<file path="src/rtl/pkt_frame_pkg.sv">
// ---------------------------------------------------------------------------
// pkt_frame_pkg
// Shared framing definitions for the packet builder / deframer pair:
//   - data_sel opcode constants (OP0/OP1/OP2)
//   - header size and maximum framed packet size in bytes
//   - deframer FSM state encoding
//   - payload_len(): payload byte count implied by a header byte
// ---------------------------------------------------------------------------
package pkt_frame_pkg;

  localparam logic [3:0] OP0 = 4'd0;
  localparam logic [3:0] OP1 = 4'd1;
  localparam logic [3:0] OP2 = 4'd2;

  localparam logic [4:0] HDR_BYTES     = 5'd2;
  localparam logic [4:0] MAX_PKT_BYTES = 5'd19;

  typedef enum logic [1:0] {
    BEAT_WAIT = 2'd0,
    EMIT      = 2'd1,
    DRAIN     = 2'd2,
    DONE      = 2'd3
  } deframer_state_t;

  // Payload length L for a header {data_sel, byte_cnt}; result is 1..16.
  function automatic logic [4:0] payload_len(input logic [3:0] data_sel,
                                             input logic [3:0] byte_cnt);
    logic [4:0] len_v;
    if (data_sel == OP0) begin
      len_v = {3'b000, byte_cnt[3:2]} + 5'd1;
    end else if (data_sel == OP1) begin
      len_v = {2'b00, byte_cnt[3:2], 1'b0} +
              ((byte_cnt[1:0] == 2'b00) ? 5'd1 : 5'd2);
    end else begin
      // OP2 and every larger opcode use the raw byte count
      len_v = {1'b0, byte_cnt} + 5'd1;
    end
    return len_v;
  endfunction

endpackage

</file>
<file path="src/rtl/crc8_byte_update.sv">
// ---------------------------------------------------------------------------
// crc8_byte_update
// Combinational one-byte CRC8 step, MSB-first, no reflection, no final XOR.
// Shared by the packet builder and the deframer.
// Ports:
//   crc_in  [7:0]  current CRC register value
//   data    [7:0]  byte to fold in
//   poly    [7:0]  generator polynomial (implicit x^8 term)
//   crc_out [7:0]  CRC register value after folding in data
// ---------------------------------------------------------------------------
module crc8_byte_update (
  input  logic [7:0] crc_in,
  input  logic [7:0] data,
  input  logic [7:0] poly,
  output logic [7:0] crc_out
);

  function automatic logic [7:0] crc8_step(input logic [7:0] crc_v,
                                           input logic [7:0] data_v,
                                           input logic [7:0] poly_v);
    logic [7:0] reg_v;
    reg_v = crc_v ^ data_v;
    for (int i = 0; i < 8; i++) begin
      if (reg_v[7]) begin
        reg_v = {reg_v[6:0], 1'b0} ^ poly_v;
      end else begin
        reg_v = {reg_v[6:0], 1'b0};
      end
    end
    return reg_v;
  endfunction

  // Fold one byte into the CRC
  always_comb begin
    crc_out = crc8_step(crc_in, data, poly);
  end

endmodule

</file>
<file path="src/rtl/packet_deframer.sv">
// ---------------------------------------------------------------------------
// packet_deframer
// Accepts 32-bit little-endian beats of a framed packet
//   {byte0 = {data_sel, byte_cnt}, byte1 reserved, L payload bytes, CRC8},
// strips the header, checks the trailing CRC8 and emits the payload one byte
// per cycle. Header fields and CRC/length status are reported per packet.
//
// Configuration macro: DEFRAMER_CRC_PASS_EN
//   defined   - the CRC byte is also emitted as the final m_byte (with m_last)
//   undefined - the CRC byte is consumed internally
//
// Ports:
//   clk, reset        clock, synchronous active-high reset
//   s_data/s_valid/s_last/s_ready   beat input (one beat buffered at most)
//   m_byte/m_valid/m_last/m_ready   payload byte output
//   hdr_byte_cnt, hdr_data_sel      header fields of the current packet
//   pkt_done          one-cycle end-of-packet pulse
//   crc_err, len_err  status, valid with pkt_done, held until next header
// ---------------------------------------------------------------------------
module packet_deframer
  import pkt_frame_pkg::*;
#(
  parameter logic [7:0] CRC_POLY = 8'h07,
  parameter logic [7:0] CRC_INIT = 8'h00
) (
  input  logic        clk,
  input  logic        reset,
  input  logic [31:0] s_data,
  input  logic        s_valid,
  input  logic        s_last,
  output logic        s_ready,
  output logic [7:0]  m_byte,
  output logic        m_valid,
  output logic        m_last,
  input  logic        m_ready,
  output logic [3:0]  hdr_byte_cnt,
  output logic [3:0]  hdr_data_sel,
  output logic        pkt_done,
  output logic        crc_err,
  output logic        len_err
);

  deframer_state_t state_r;
  deframer_state_t state_next_s;

  logic [4:0]  pos_r;
  logic [31:0] beat_r;
  logic        beat_last_r;
  logic [7:0]  crc_r;
  logic [4:0]  len_r;
  logic [3:0]  hdr_byte_cnt_r;
  logic [3:0]  hdr_data_sel_r;
  logic        crc_err_r;
  logic        len_err_r;

  logic [7:0]  cur_byte_s;
  logic [7:0]  crc_next_s;
  logic [4:0]  crc_pos_s;
  logic        is_hdr_s;
  logic        is_pay_s;
  logic        is_crc_s;
  logic        slot_end_s;
  logic        emit_s;
  logic        adv_s;
  logic        m_last_s;

  crc8_byte_update u_crc (
    .crc_in  (crc_r),
    .data    (cur_byte_s),
    .poly    (CRC_POLY),
    .crc_out (crc_next_s)
  );

  // Classify the buffered byte selected by the packet byte position
  always_comb begin
    cur_byte_s = beat_r[{pos_r[1:0], 3'b000} +: 8];
    // CRC byte sits at T-1 = L+2; len_r is only meaningful past the header
    crc_pos_s  = len_r + 5'd2;
    is_hdr_s   = (pos_r < HDR_BYTES);
    is_crc_s   = !is_hdr_s && (pos_r == crc_pos_s);
    is_pay_s   = !is_hdr_s && (pos_r < crc_pos_s);
    slot_end_s = (pos_r[1:0] == 2'b11);
`ifdef DEFRAMER_CRC_PASS_EN
    emit_s   = (state_r == EMIT) && (is_pay_s || is_crc_s);
    m_last_s = is_crc_s || (is_pay_s && beat_last_r && slot_end_s);
`else
    emit_s   = (state_r == EMIT) && is_pay_s;
    m_last_s = is_pay_s &&
               ((pos_r == (crc_pos_s - 5'd1)) || (beat_last_r && slot_end_s));
`endif
    // Non-emitted bytes advance unconditionally; emitted ones wait for m_ready
    adv_s = (state_r == EMIT) && (!emit_s || m_ready);
  end

  // FSM state register
  always_ff @(posedge clk) begin
    if (reset) begin
      state_r <= BEAT_WAIT;
    end else begin
      state_r <= state_next_s;
    end
  end

  // FSM next-state logic
  always_comb begin
    state_next_s = state_r;
    case (state_r)
      BEAT_WAIT: begin
        if (s_valid) begin
          state_next_s = EMIT;
        end else begin
          state_next_s = BEAT_WAIT;
        end
      end
      EMIT: begin
        if (!adv_s) begin
          state_next_s = EMIT;
        end else if (is_crc_s) begin
          state_next_s = beat_last_r ? DONE : DRAIN;
        end else if (slot_end_s) begin
          // Beat exhausted before the CRC byte: fetch more, or terminate early
          state_next_s = beat_last_r ? DONE : BEAT_WAIT;
        end else begin
          state_next_s = EMIT;
        end
      end
      DRAIN: begin
        if (s_valid && s_last) begin
          state_next_s = DONE;
        end else begin
          state_next_s = DRAIN;
        end
      end
      DONE: begin
        state_next_s = BEAT_WAIT;
      end
      default: begin
        state_next_s = BEAT_WAIT;
      end
    endcase
  end

  // FSM outputs, all forced low while reset is asserted
  always_comb begin
    if (reset) begin
      s_ready      = 1'b0;
      m_valid      = 1'b0;
      m_byte       = 8'h00;
      m_last       = 1'b0;
      pkt_done     = 1'b0;
      hdr_byte_cnt = 4'h0;
      hdr_data_sel = 4'h0;
      crc_err      = 1'b0;
      len_err      = 1'b0;
    end else begin
      s_ready      = (state_r == BEAT_WAIT) || (state_r == DRAIN);
      m_valid      = emit_s;
      m_byte       = emit_s ? cur_byte_s : 8'h00;
      m_last       = emit_s && m_last_s;
      pkt_done     = (state_r == DONE);
      hdr_byte_cnt = hdr_byte_cnt_r;
      hdr_data_sel = hdr_data_sel_r;
      crc_err      = crc_err_r;
      len_err      = len_err_r;
    end
  end

  // Beat buffer, byte position, CRC register and per-packet status
  always_ff @(posedge clk) begin
    if (reset) begin
      pos_r          <= 5'd0;
      beat_r         <= 32'h0000_0000;
      beat_last_r    <= 1'b0;
      crc_r          <= CRC_INIT;
      len_r          <= 5'd0;
      hdr_byte_cnt_r <= 4'h0;
      hdr_data_sel_r <= 4'h0;
      crc_err_r      <= 1'b0;
      len_err_r      <= 1'b0;
    end else begin
      case (state_r)
        BEAT_WAIT: begin
          if (s_valid) begin
            beat_r      <= s_data;
            beat_last_r <= s_last;
          end
        end
        EMIT: begin
          if (adv_s) begin
            pos_r <= pos_r + 5'd1;
            if (!is_crc_s) begin
              crc_r <= crc_next_s;
            end
            if (pos_r == 5'd0) begin
              hdr_data_sel_r <= cur_byte_s[7:4];
              hdr_byte_cnt_r <= cur_byte_s[3:0];
              len_r          <= payload_len(cur_byte_s[7:4], cur_byte_s[3:0]);
              crc_err_r      <= 1'b0;
              len_err_r      <= 1'b0;
            end
            if (is_crc_s) begin
              crc_err_r <= (cur_byte_s != crc_r);
              // More beats follow the CRC byte: they will be drained
              len_err_r <= !beat_last_r;
            end else if (slot_end_s && beat_last_r) begin
              len_err_r <= 1'b1;
            end
          end
        end
        DRAIN: begin
          pos_r <= pos_r;
        end
        DONE: begin
          pos_r <= 5'd0;
          crc_r <= CRC_INIT;
        end
        default: begin
          pos_r <= pos_r;
        end
      endcase
    end
  end

endmodule

</file>
<file path="config.mk">
export PLATFORM = ihp-sg13g2
export DESIGN_NAME = packet_deframer
export DESIGN_NICKNAME = d
export VERILOG_FILES = /design/src/rtl/pkt_frame_pkg.sv /design/src/rtl/crc8_byte_update.sv /design/src/rtl/packet_deframer.sv
export SDC_FILE = /design/constraint.sdc
export NUM_CORES = 1
export LEC_CHECK = 0
export ABC_AREA = 1
export BUFFER_PORTS_ARGS = -buffer_cell sg13g2_buf_2
export CELL_PAD_IN_SITES_DETAIL_PLACEMENT = 0
export CELL_PAD_IN_SITES_GLOBAL_PLACEMENT = 1
export CORE_ASPECT_RATIO = 0.6
export CORE_MARGIN = 20
export CORE_UTILIZATION = 50
export CTS_BUF_LIST = sg13g2_buf_4 sg13g2_buf_8
export DETAILED_ROUTE_END_ITERATION = 6
export GPL_TIMING_DRIVEN = 0
export HOLD_SLACK_MARGIN = 0.06
export PLACE_DENSITY_LB_ADDON = 0.15
export SETUP_SLACK_MARGIN = 0.15
export SYNTH_ARGS = -nofsm -noshare
export SYNTH_HDL_FRONTEND = slang
export SYNTH_SLANG_ARGS = --single-unit
</file>
<file path="constraint.sdc">
create_clock -name clk -period 2.85 [get_ports clk]
set_input_delay 0.1425 -clock clk [delete_from_list [all_inputs] [get_ports clk]]
set_output_delay 0.1425 -clock clk [all_outputs]
set_load 0.005 [all_outputs]
</file>
==> results.toml, run 1 <==
[global_route]
grt_max_degree = 17
grt_pass1_wl_mm = 24.76
overflow = 0
antenna_found_initial = 0
grt_pass1_vias = 3874
grt_use_total_pct = 8.845

[timing]
maxSlewHeadroom_pct = 88.37
hold_violations = 0
hold_ws_ns = 0.1203
fin_skew_ns = 0.004792
fin_setup_tns_ns = 0
fin_crit_sh_pct = 75.44
clock.fmax_mhz = 465.1
drv_fanout = 1
rsz0062_at_grt = "no"
fin_crit_ns = 2.150
worstMarginPinSlew_ns = 0.2915
slew_viol_final = 0
setup-violations-final = 0

[die]
num_tap_cells = 0
die_w_um = 191.8
die-area_um2 = 25130
num_io_pins = 59
core_um2 = 13150
chipHeight_um = 131.1
start_util_pct = 52.56
rows = 23

[synth]
yosys-top-cells-area = "dfrbpq_1 45%, o21ai_1 8.1%, a21oi_1 7.5%"
muxShareOfSynthArea_pct = 0
ys_seq_elements = 63
yosys_warnings = 1
synth_area_leader_cell = "dfrbpq_1"
synth_comb_area_leader = "simple AND/OR/NAND/NOR gates"
yosys.area_share.simple_pct = 22.24
yosysTopAreaCellShare_pct = 44.67
synth_cells = 488
ys_seq_area_share_pct = 44.67
synth_area_um2 = 6909
synth_xor_area_share_pct = 4.412
synth_cell_types = 32
synth.avg_cell_area_um2 = 14.16
synth_compound_area_share_pct = 18.93

[drt]
drtIter0Drc = 151
finalWirelength_mm = 15.89
wl_per_cell_um = 24.56
drt_first_pass_iters = 4
detail-route-antenna-nets = 0
drc = 0
vias = 3529
drt-vias-per-instance = 5.454

[flow_run]
maxCapViolations = 0

[worst_setup_path]
crit_chain = "buf_8, buf_1, nand2_2, buf_1, inv_1, a22oi_1, nand2_1, xnor2_1, xor2_1, xor2_1, nand2_1, a21oi_1"
critical_path.max_fanout = 8
cp.arrival_ns = 2.25
critPathMaxStageDelay_ns = 0.24
slowest_stage = "xnor2_1"
critPathTopFamily = "buffers and inverters"
worst_setup_path_end_kind = "register"
worstSetupPathType = "reg2reg"
worstPathRequired_ns = 2.95
critPathLaunchType = "register"
r2r_slack_ns = 0.70
cp_num_buf_inv = 4

[place]
gp_congestion = 0.4933
dpl.hpwl_mm = 12.84
dp_cells = 629
numPortBuffers = 58

[clock_tree]
cts.path.max_buffers = 2
cts_root_buffer = "buf_8"
cts_resized = 0
cts.sinks = 63
postCtsHoldBufs = 0
postCtsSetupRepairBufs = 0
htree_num_levels = 4
numCtsBuffers = 17
clkTransAtPathRegs_ns = 0.03
cts_tree = "done"
clk_latency_ns = 0.23

[layout]
syn_to_final_growth_pct = 22.22
fillers = 727
diodes = 0
layout-drive-gt1-share_pct = 18.86
final_cells = 647
final_nets = 685
fin_util_pct = 64.24

[pwr]
p_leak_uw = 0.3326
peakVddDrop_uv = 2920
p_per_area_nw_per_um2 = 307.3
total_power_uw = 2595

[status]
failed_checks = "fanout limit"
status = "finished, violations left"

[hold_path]
hold_class = "in2reg"
per-stage QoR:
step | area (um^2) | setup WS, ns
after floorplan | 7359 | 1.323
after global placement | 7885 | 1.072
after CTS | 8444 | 0.7180
after detailed placement | 8038 | 0.7423
after global routing | 8444 | 0.5429
final | 8444 | 0.6998
registers in the layout, indices dropped and copies added (netlist names):
signal          cells
beat_r             32
crc_r               8
len_r               5
pos_r               5
hdr_byte_cnt_r      4
hdr_data_sel_r      4
state_r             2
beat_last_r         1
crc_err_r           1
len_err_r           1
power breakdown:
part	switching, uW	internal (uW)
combinational	328	212
clock	267	434
sequential	36.8	1320
cell type report:
type	count	area, um^2	area share, %
multi-input combinational	337	3150	37.30
sequential	63	3086	36.55
timing repair buffer	79	678.6	8.036
tie	63	457.2	5.415
clock buffer	17	401.0	4.749
inverter	65	381.0	4.512
buffer	22	284.9	3.373
clock inverter	1	5.443	0.06446
tightest hold or removal path, delay by kind of cell:
family                 cells  cell delay, ns
AOI/OAI and AO/OA          2            0.11
buffers and inverters      1            0.06
synth_stat cells:
master,count
and3_1,1
nor3_1,11
nand3b_1,1
buf_8,4
nor3_2,4
inv_4,2
nand4_1,2
dfrbpq_1,63
xnor2_1,15
tiehi,1
buf_16,1
nor2_1,32
nor2_2,11
nor4_1,2
nand2_2,11
a22oi_1,8
nand2b_1,7
buf_4,3
inv_2,2
nand2_1,62
or2_1,1
buf_1,14
and2_1,1
xor2_1,6
nand3_1,21
a21o_1,2
inv_8,1
a21oi_2,8
inv_1,60
a21oi_1,57
o21ai_1,62
nor2b_1,12
per-layer routing:
metal   routed length [um]  global-route usage [%]  vias up  share of wire (%)
Metal5                   0                       0        -                  0
Metal4                 258                       0        0                1.6
Metal3                8117                   16.59       42                 51
Metal2                7515                   18.97     1594                 47
Metal1                   -                       -     1893                  -
placed cells by master, fill, tap and decap left out, types with 3 or more instances in the layout:
master    netlist  final
xor2_1          6      6
nor3_2          4      4
nand2b_1        7      7
nor2b_1        12     12
nand2_1        62     62
a21oi_2         8      8
nor2_2         11     11
xnor2_1        15     15
nor2_1         32     32
buf_4           3      3
inv_1          60     61
buf_8           4     21
buf_1          14     35
tiehi           1     63
a21oi_1        57     57
nor3_1         11     11
o21ai_1        62     62
nand3_1        21     21
dfrbpq_1       63     63
buf_2           0     58
a22oi_1         8      8
nand2_2        11     11
path summary, 6_finish.rpt:
check,from,to,cells after the start
setup reg to reg,pos_r[1],crc_r[4],12
hold reg to reg,beat_r[20],beat_r[20],2
setup / recovery,pos_r[1],crc_r[4],12
hold / removal,s_data[3],beat_r[3],3
cell families after synthesis:
family,Yosys count
simple gates,179
other cells,1
flops,63
buf+inv,87
xor+xnor,21
compound gates,137
(Power assumes the default switching activity.)
==> run 2: changes to the inputs <==
Settings changed: CORE_UTILIZATION 50 to 46.
Clock period 2.85 ns to 2.2 ns, I/O delays scaled along.
==> results.toml, run 2 (same netlist as run 1, synthesis figures left out) <==
[worst_setup_path]
critPathMaxStageDelay_ns = 0.21
critical_path.max_fanout = 8
r2r_cells = 18
worstReg2RegEnd = "hdr_data_sel_r[2]"
endpoint = "hdr_data_sel_r[2]"
critPathMostFrequentCell = "nand2_2"
cp_num_buf_inv = 7
critPathTopFamily = "buffers and inverters"
crit_chain = "buf_16, xnor2_1, inv_2, nand2_2, inv_4, nor3_2, nand2_2, nand2_2, nand2_2, nand3_1, buf_4, nand2_2, nor2_2, buf_8, buf_8, buf_1, o21ai_1, a21oi_2"
crit_cells = 18
crit_start = "len_r[1]"
r2r_slack_ns = 0.30
critPathLaunchType = "register"
worst_setup_path_end_kind = "register"
rr_startpoint = "len_r[1]"
cp.arrival_ns = 2.00
worstSetupPathType = "reg2reg"
worstPathRequired_ns = 2.30
slowest_stage = "dfrbpq_1"

[hold_path]
hold_class = "in2reg"

[global_route]
grt_max_degree = 17
grt_use_total_pct = 8.472
grt_pass1_vias = 3794
antenna_found_initial = 0
grt_pass1_wl_mm = 24.96
overflow = 0

[timing]
slew_viol_final = 0
maxSlewHeadroom_pct = 88.38
setup-violations-final = 0
setup_slack_ns = 0.3012
fin_skew_ns = 0.002812
hold_violations = 0
drv_fanout = 1
fin_setup_tns_ns = 0
worstMarginPinSlew_ns = 0.2913
fin_crit_sh_pct = 86.31
rsz0062_at_grt = "no"
fin_crit_ns = 1.899
clock.fmax_mhz = 526.7

[drt]
detail-route-antenna-nets = 0
drc = 0
routedLengthmetal2_mm = 7.688
drt_first_pass_iters = 4
vias = 3612
wl_per_cell_um = 24.92
wl_metal4_um = 275
drtIter0Drc = 161
drt-vias-per-instance = 5.506
metal3_length_mm = 8.322
finalWirelength_mm = 16.35

[die]
num_tap_cells = 0
core_um2 = 14330
start_util_pct = 48.23
num_io_pins = 59
rows = 24
die-area_um2 = 26750
die_w_um = 198.2
chipHeight_um = 134.9

[place]
dpl_cell_area_um2 = 8038
dpl.hpwl_mm = 13.26
gp_congestion = 0.5007
preCtsSetupSlack_ns = 0.08980
numPortBuffers = 58

[layout]
layout-drive-gt1-share_pct = 19.82
final_nets = 694
layout_common_cells = "63 x dfrbpq_1, 63 x tiehi, 62 x o21ai_1"
final_area_um2 = 8551
reg.largest.list = "beat_r x32, crc_r x8"
regMostFlops = "beat_r"
multi_input_area_um2 = 3168
layout.area.seq_um2 = 3086
largest_reg_flops = 32
syn_to_final_growth_pct = 23.77
diodes = 0
fillers = 799

[clock_tree]
cts_tree = "done"
cts.path.max_buffers = 2
cts_root_buffer = "buf_8"
postCtsHoldBufs = 0
clk_latency_ns = 0.23
clkTransAtPathRegs_ns = 0.03
numCtsBuffers = 17
cts.sinks = 63
htree_num_levels = 4

[pwr]
p_leak_uw = 0.4050
p_per_area_nw_per_um2 = 395.4
total_power_uw = 3381
peakVddDrop_uv = 6848

[status]
failed_checks = "fanout limit"
status = "finished, violations left"

[flow_run]
maxCapViolations = 0
## run 2: changes by cell type in the layout (fill, tap and decap cells not counted), moves of 2 or more
cell     delta
nand2_2     +2
nand2_1     -2
buf_1       +5
buf_2       +3
## run 2: layout make-up
| class | count | area share, % |
|---|---|---|
| multi-input cells | 337 | 37.05 |
| flip-flops and latches | 63 | 36.09 |
| plain buffers | 22 | 3.331 |
| clock inverters | 1 | 0.06365 |
| repair buffers | 88 | 8.954 |
| clock buffers | 17 | 4.689 |
| inverters | 65 | 4.477 |
| tie cells | 63 | 5.347 |
## run 2: repair_timing
action,4_1_cts,5_1_grt
setup endpoints to repair,14,20
pin swaps,2,4
setup buffers,3,6
resized for setup,1,6
## run 2: worst register-to-register path: stages (launching register included)
cell and delay, ns:
dfrbpq_1 0.21, buf_16 0.09, xnor2_1 0.15, inv_2 0.05
nand2_2 0.06, inv_4 0.03, nor3_2 0.11, nand2_2 0.07
nand2_2 0.04, nand2_2 0.06, nand3_1 0.05, buf_4 0.10
nand2_2 0.10, nor2_2 0.09, buf_8 0.09, buf_8 0.07
buf_1 0.20, o21ai_1 0.12, a21oi_2 0.08
## run 2: metal layers
| layer | global-route usage (%) | up-vias | part of all wire [%] |
|---|---|---|---|
| Metal1 | - | 1921 | - |
| Metal2 | 18.29 | 1628 | 47 |
| Metal3 | 15.84 | 59 | 51 |
| Metal4 | 0 | 4 | 1.7 |
| Metal5 | 0 | - | 0.37 |
## run 2: how the worst min path moves through the flow
stage,from,to,slack [ns],cells after the start
floorplan,s_data[0],beat_r[0],0.25,2
global placement,beat_r[28],beat_r[28],0.28,2
finish,s_data[14],beat_r[14],0.09,3
global route,s_data[15],beat_r[15],0.08,3
CTS,s_data[14],beat_r[14],0.08,3
detailed placement,beat_r[28],beat_r[28],0.28,2
## run 2: where the power goes
group / internal (uW) / switching, uW
Combinational: 292 / 437
Sequential: 1710 / 49.4
Clock: 562 / 333
## run 2: metrics by stage
step,std cells,hold WS (ns),utilization [%]
after floorplan,550,0.2465,-
after global placement,608,0.2783,55.04
after detailed placement,629,0.2801,56.10
after CTS,650,0.07881,59.12
after global routing,656,0.07762,59.69
final,656,0.08773,59.69
==> run 3: changes to the inputs <==
Clock period 2.2 ns to 1.9 ns, I/O delays scaled along.
==> results.toml, run 3 (same netlist as run 1, synthesis figures left out) <==
[timing]
fin_skew_ns = 0.002706
fin_crit_ns = 1.663
drv_fanout = 1
clock.fmax_mhz = 601.4
slew_viol_final = 0
worstMarginPinSlew_ns = 0.3054
fin_setup_tns_ns = 0
fin_crit_sh_pct = 87.51
rsz0062_at_grt = "no"
maxSlewHeadroom_pct = 87.82
hold_violations = 0
setup-violations-final = 0

[pwr]
total_power_uw = 4001
p_leak_uw = 0.3884
p_per_area_nw_per_um2 = 449.0
peakVddDrop_uv = 8496

[die]
num_tap_cells = 0
start_util_pct = 48.23
chipHeight_um = 134.9
num_io_pins = 59
core_um2 = 14330
die_w_um = 198.2
die-area_um2 = 26750
rows = 24

[layout]
layout-drive-gt1-share_pct = 21.80
regMostFlops = "beat_r"
layout_common_cells = "64 x buf_1, 63 x tiehi, 62 x o21ai_1"
final_area_um2 = 8911
largest_reg_flops = 32
diodes = 0
reg.largest.list = "beat_r x32, crc_r x8"
syn_to_final_growth_pct = 28.97
final_nets = 726
mostFrequentLayoutCell = "buf_1"

[global_route]
grt_pass1_wl_mm = 25.38
overflow = 0
grt_max_degree = 17
grt_use_total_pct = 8.613
grt.metal4_usage_pct = 0
use_metal3_pct = 16.19
antenna_found_initial = 0
use_metal2_pct = 18.48
grt.busiest_layer = "Metal2"
grt_pass1_vias = 3869

[clock_tree]
cts.sinks = 63
cts_root_buffer = "buf_8"
clk_latency_ns = 0.22
clkTransAtPathRegs_ns = 0.03
numCtsBuffers = 17
cts.path.max_buffers = 2
htree_num_levels = 4
cts_tree = "done"

[hold_path]
holdPathStages = 3
hp-start = "s_data[14]"
min_to = "beat_r[14]"
hold_class = "in2reg"

[drt]
finalWirelength_mm = 16.83
detail-route-antenna-nets = 0
drc = 0
drtIter0Drc = 194
drt-vias-per-instance = 5.401
wl_per_cell_um = 24.46
drt_first_pass_iters = 4
vias = 3716

[place]
numPortBuffers = 58
gp_congestion = 0.5007
dpl_cell_area_um2 = 8038
dpl.hpwl_mm = 13.26

[worst_setup_path]
critPathTopFamily = "simple AND/OR/NAND/NOR gates"
cp.arrival_ns = 1.76
cp_num_buf_inv = 5
critical_path.max_fanout = 8
worstPathRequired_ns = 2.00
slowest_stage = "dfrbpq_2"
worst_setup_path_end_kind = "register"
crit_chain = "buf_16, xnor2_1, nand2_2, nand2_2, nor3_2, nand2_2, nand2_2, nand2_2, nand3_1, buf_4, nand2_2, nor2_2, buf_8, buf_8, buf_8, o21ai_1, a21oi_2"
r2r_cells = 17
worstReg2RegEnd = "len_r[3]"
critPathLaunchType = "register"
r2r_slack_ns = 0.24
rr_startpoint = "len_r[1]"
critPathMaxStageDelay_ns = 0.19
critPathMostFrequentCell = "nand2_2"
worstSetupPathType = "reg2reg"

[status]
status = "finished, violations left"
failed_checks = "fanout limit"

[flow_run]
maxCapViolations = 0
==> run 3: cell types whose count changed in the layout (fill, tap and decap cells not counted), moves of 2 or more <==
cell and change:
dfrbpq_2 +2, buf_8 +3, nand2_2 +6, dfrbpq_1 -2, buf_1 +24, buf_4 +5, nand2_1 -6
==> run 3: timing repair <==
action | CTS | global route
hold buffers | 0 | 0
pin swaps | 11 | 21
resized for setup | 14 | 18
endpoints found under the setup margin | 25 | 31
setup buffers | 21 | 20
==> run 3: worst max-delay path by stage <==
stage	slack (ns)	startpoint	endpoint	cells past startpoint
final	0.24	len_r[1]	len_r[3]	17
after global routing	0.13	pos_r[0]	len_r[3]	14
after floorplan	0.37	len_r[1]	len_r[0]	16
after detailed placement	-0.21	pos_r[1]	crc_r[4]	12
after CTS	0.16	pos_r[0]	crc_r[2]	16
after global placement	0.13	pos_r[1]	crc_r[4]	10
==> run 3: layout make-up <==
class / instances / area, um^2
tie: 63 / 457.2
buffer: 22 / 284.9
timing repair buffer: 120 / 1083
clock inverter: 1 / 5.443
sequential: 63 / 3090
inverter: 65 / 384.7
clock buffer: 17 / 401.0
fill: 781 / 5416
multi-input combinational: 337 / 3204
==> run 3: power breakdown <==
group	switching (uW)	total [uW]	internal (uW)
Combinational	539	929	390
Clock	386	1040	651
Sequential	57.4	2030	1980
==> run 3: worst register-to-register path, stage by stage, from the launching register on <==
cell,delay (ns)
dfrbpq_2,0.19
buf_16,0.08
xnor2_1,0.14
nand2_2,0.09
nand2_2,0.07
nor3_2,0.12
nand2_2,0.08
nand2_2,0.04
nand2_2,0.06
nand3_1,0.05
buf_4,0.10
nand2_2,0.06
nor2_2,0.07
buf_8,0.09
buf_8,0.07
buf_8,0.08
o21ai_1,0.09
a21oi_2,0.07
==> run 3: routing by layer <==
layer   part of all wire, %  vias to the layer above  wire [um]
Metal1                    -                     1984          -
Metal2                   47                     1678       7922
Metal3                   51                       54       8581
Metal4                  1.9                        0        325
Metal5                    0                        -          0
==> run 3: stage by stage <==
stage          setup WS [ns]  cells  utilization, %  hold slack [ns]
2_1_floorplan         0.3731    550               -           0.2315
3_3_place_gp          0.1350    608           55.04           0.2783
3_5_place_dp         -0.2102    629           56.10           0.2801
4_1_cts               0.1559    668           60.32          0.06381
5_1_grt               0.1316    688           62.20          0.06193
6_report              0.2373    688           62.20          0.07396
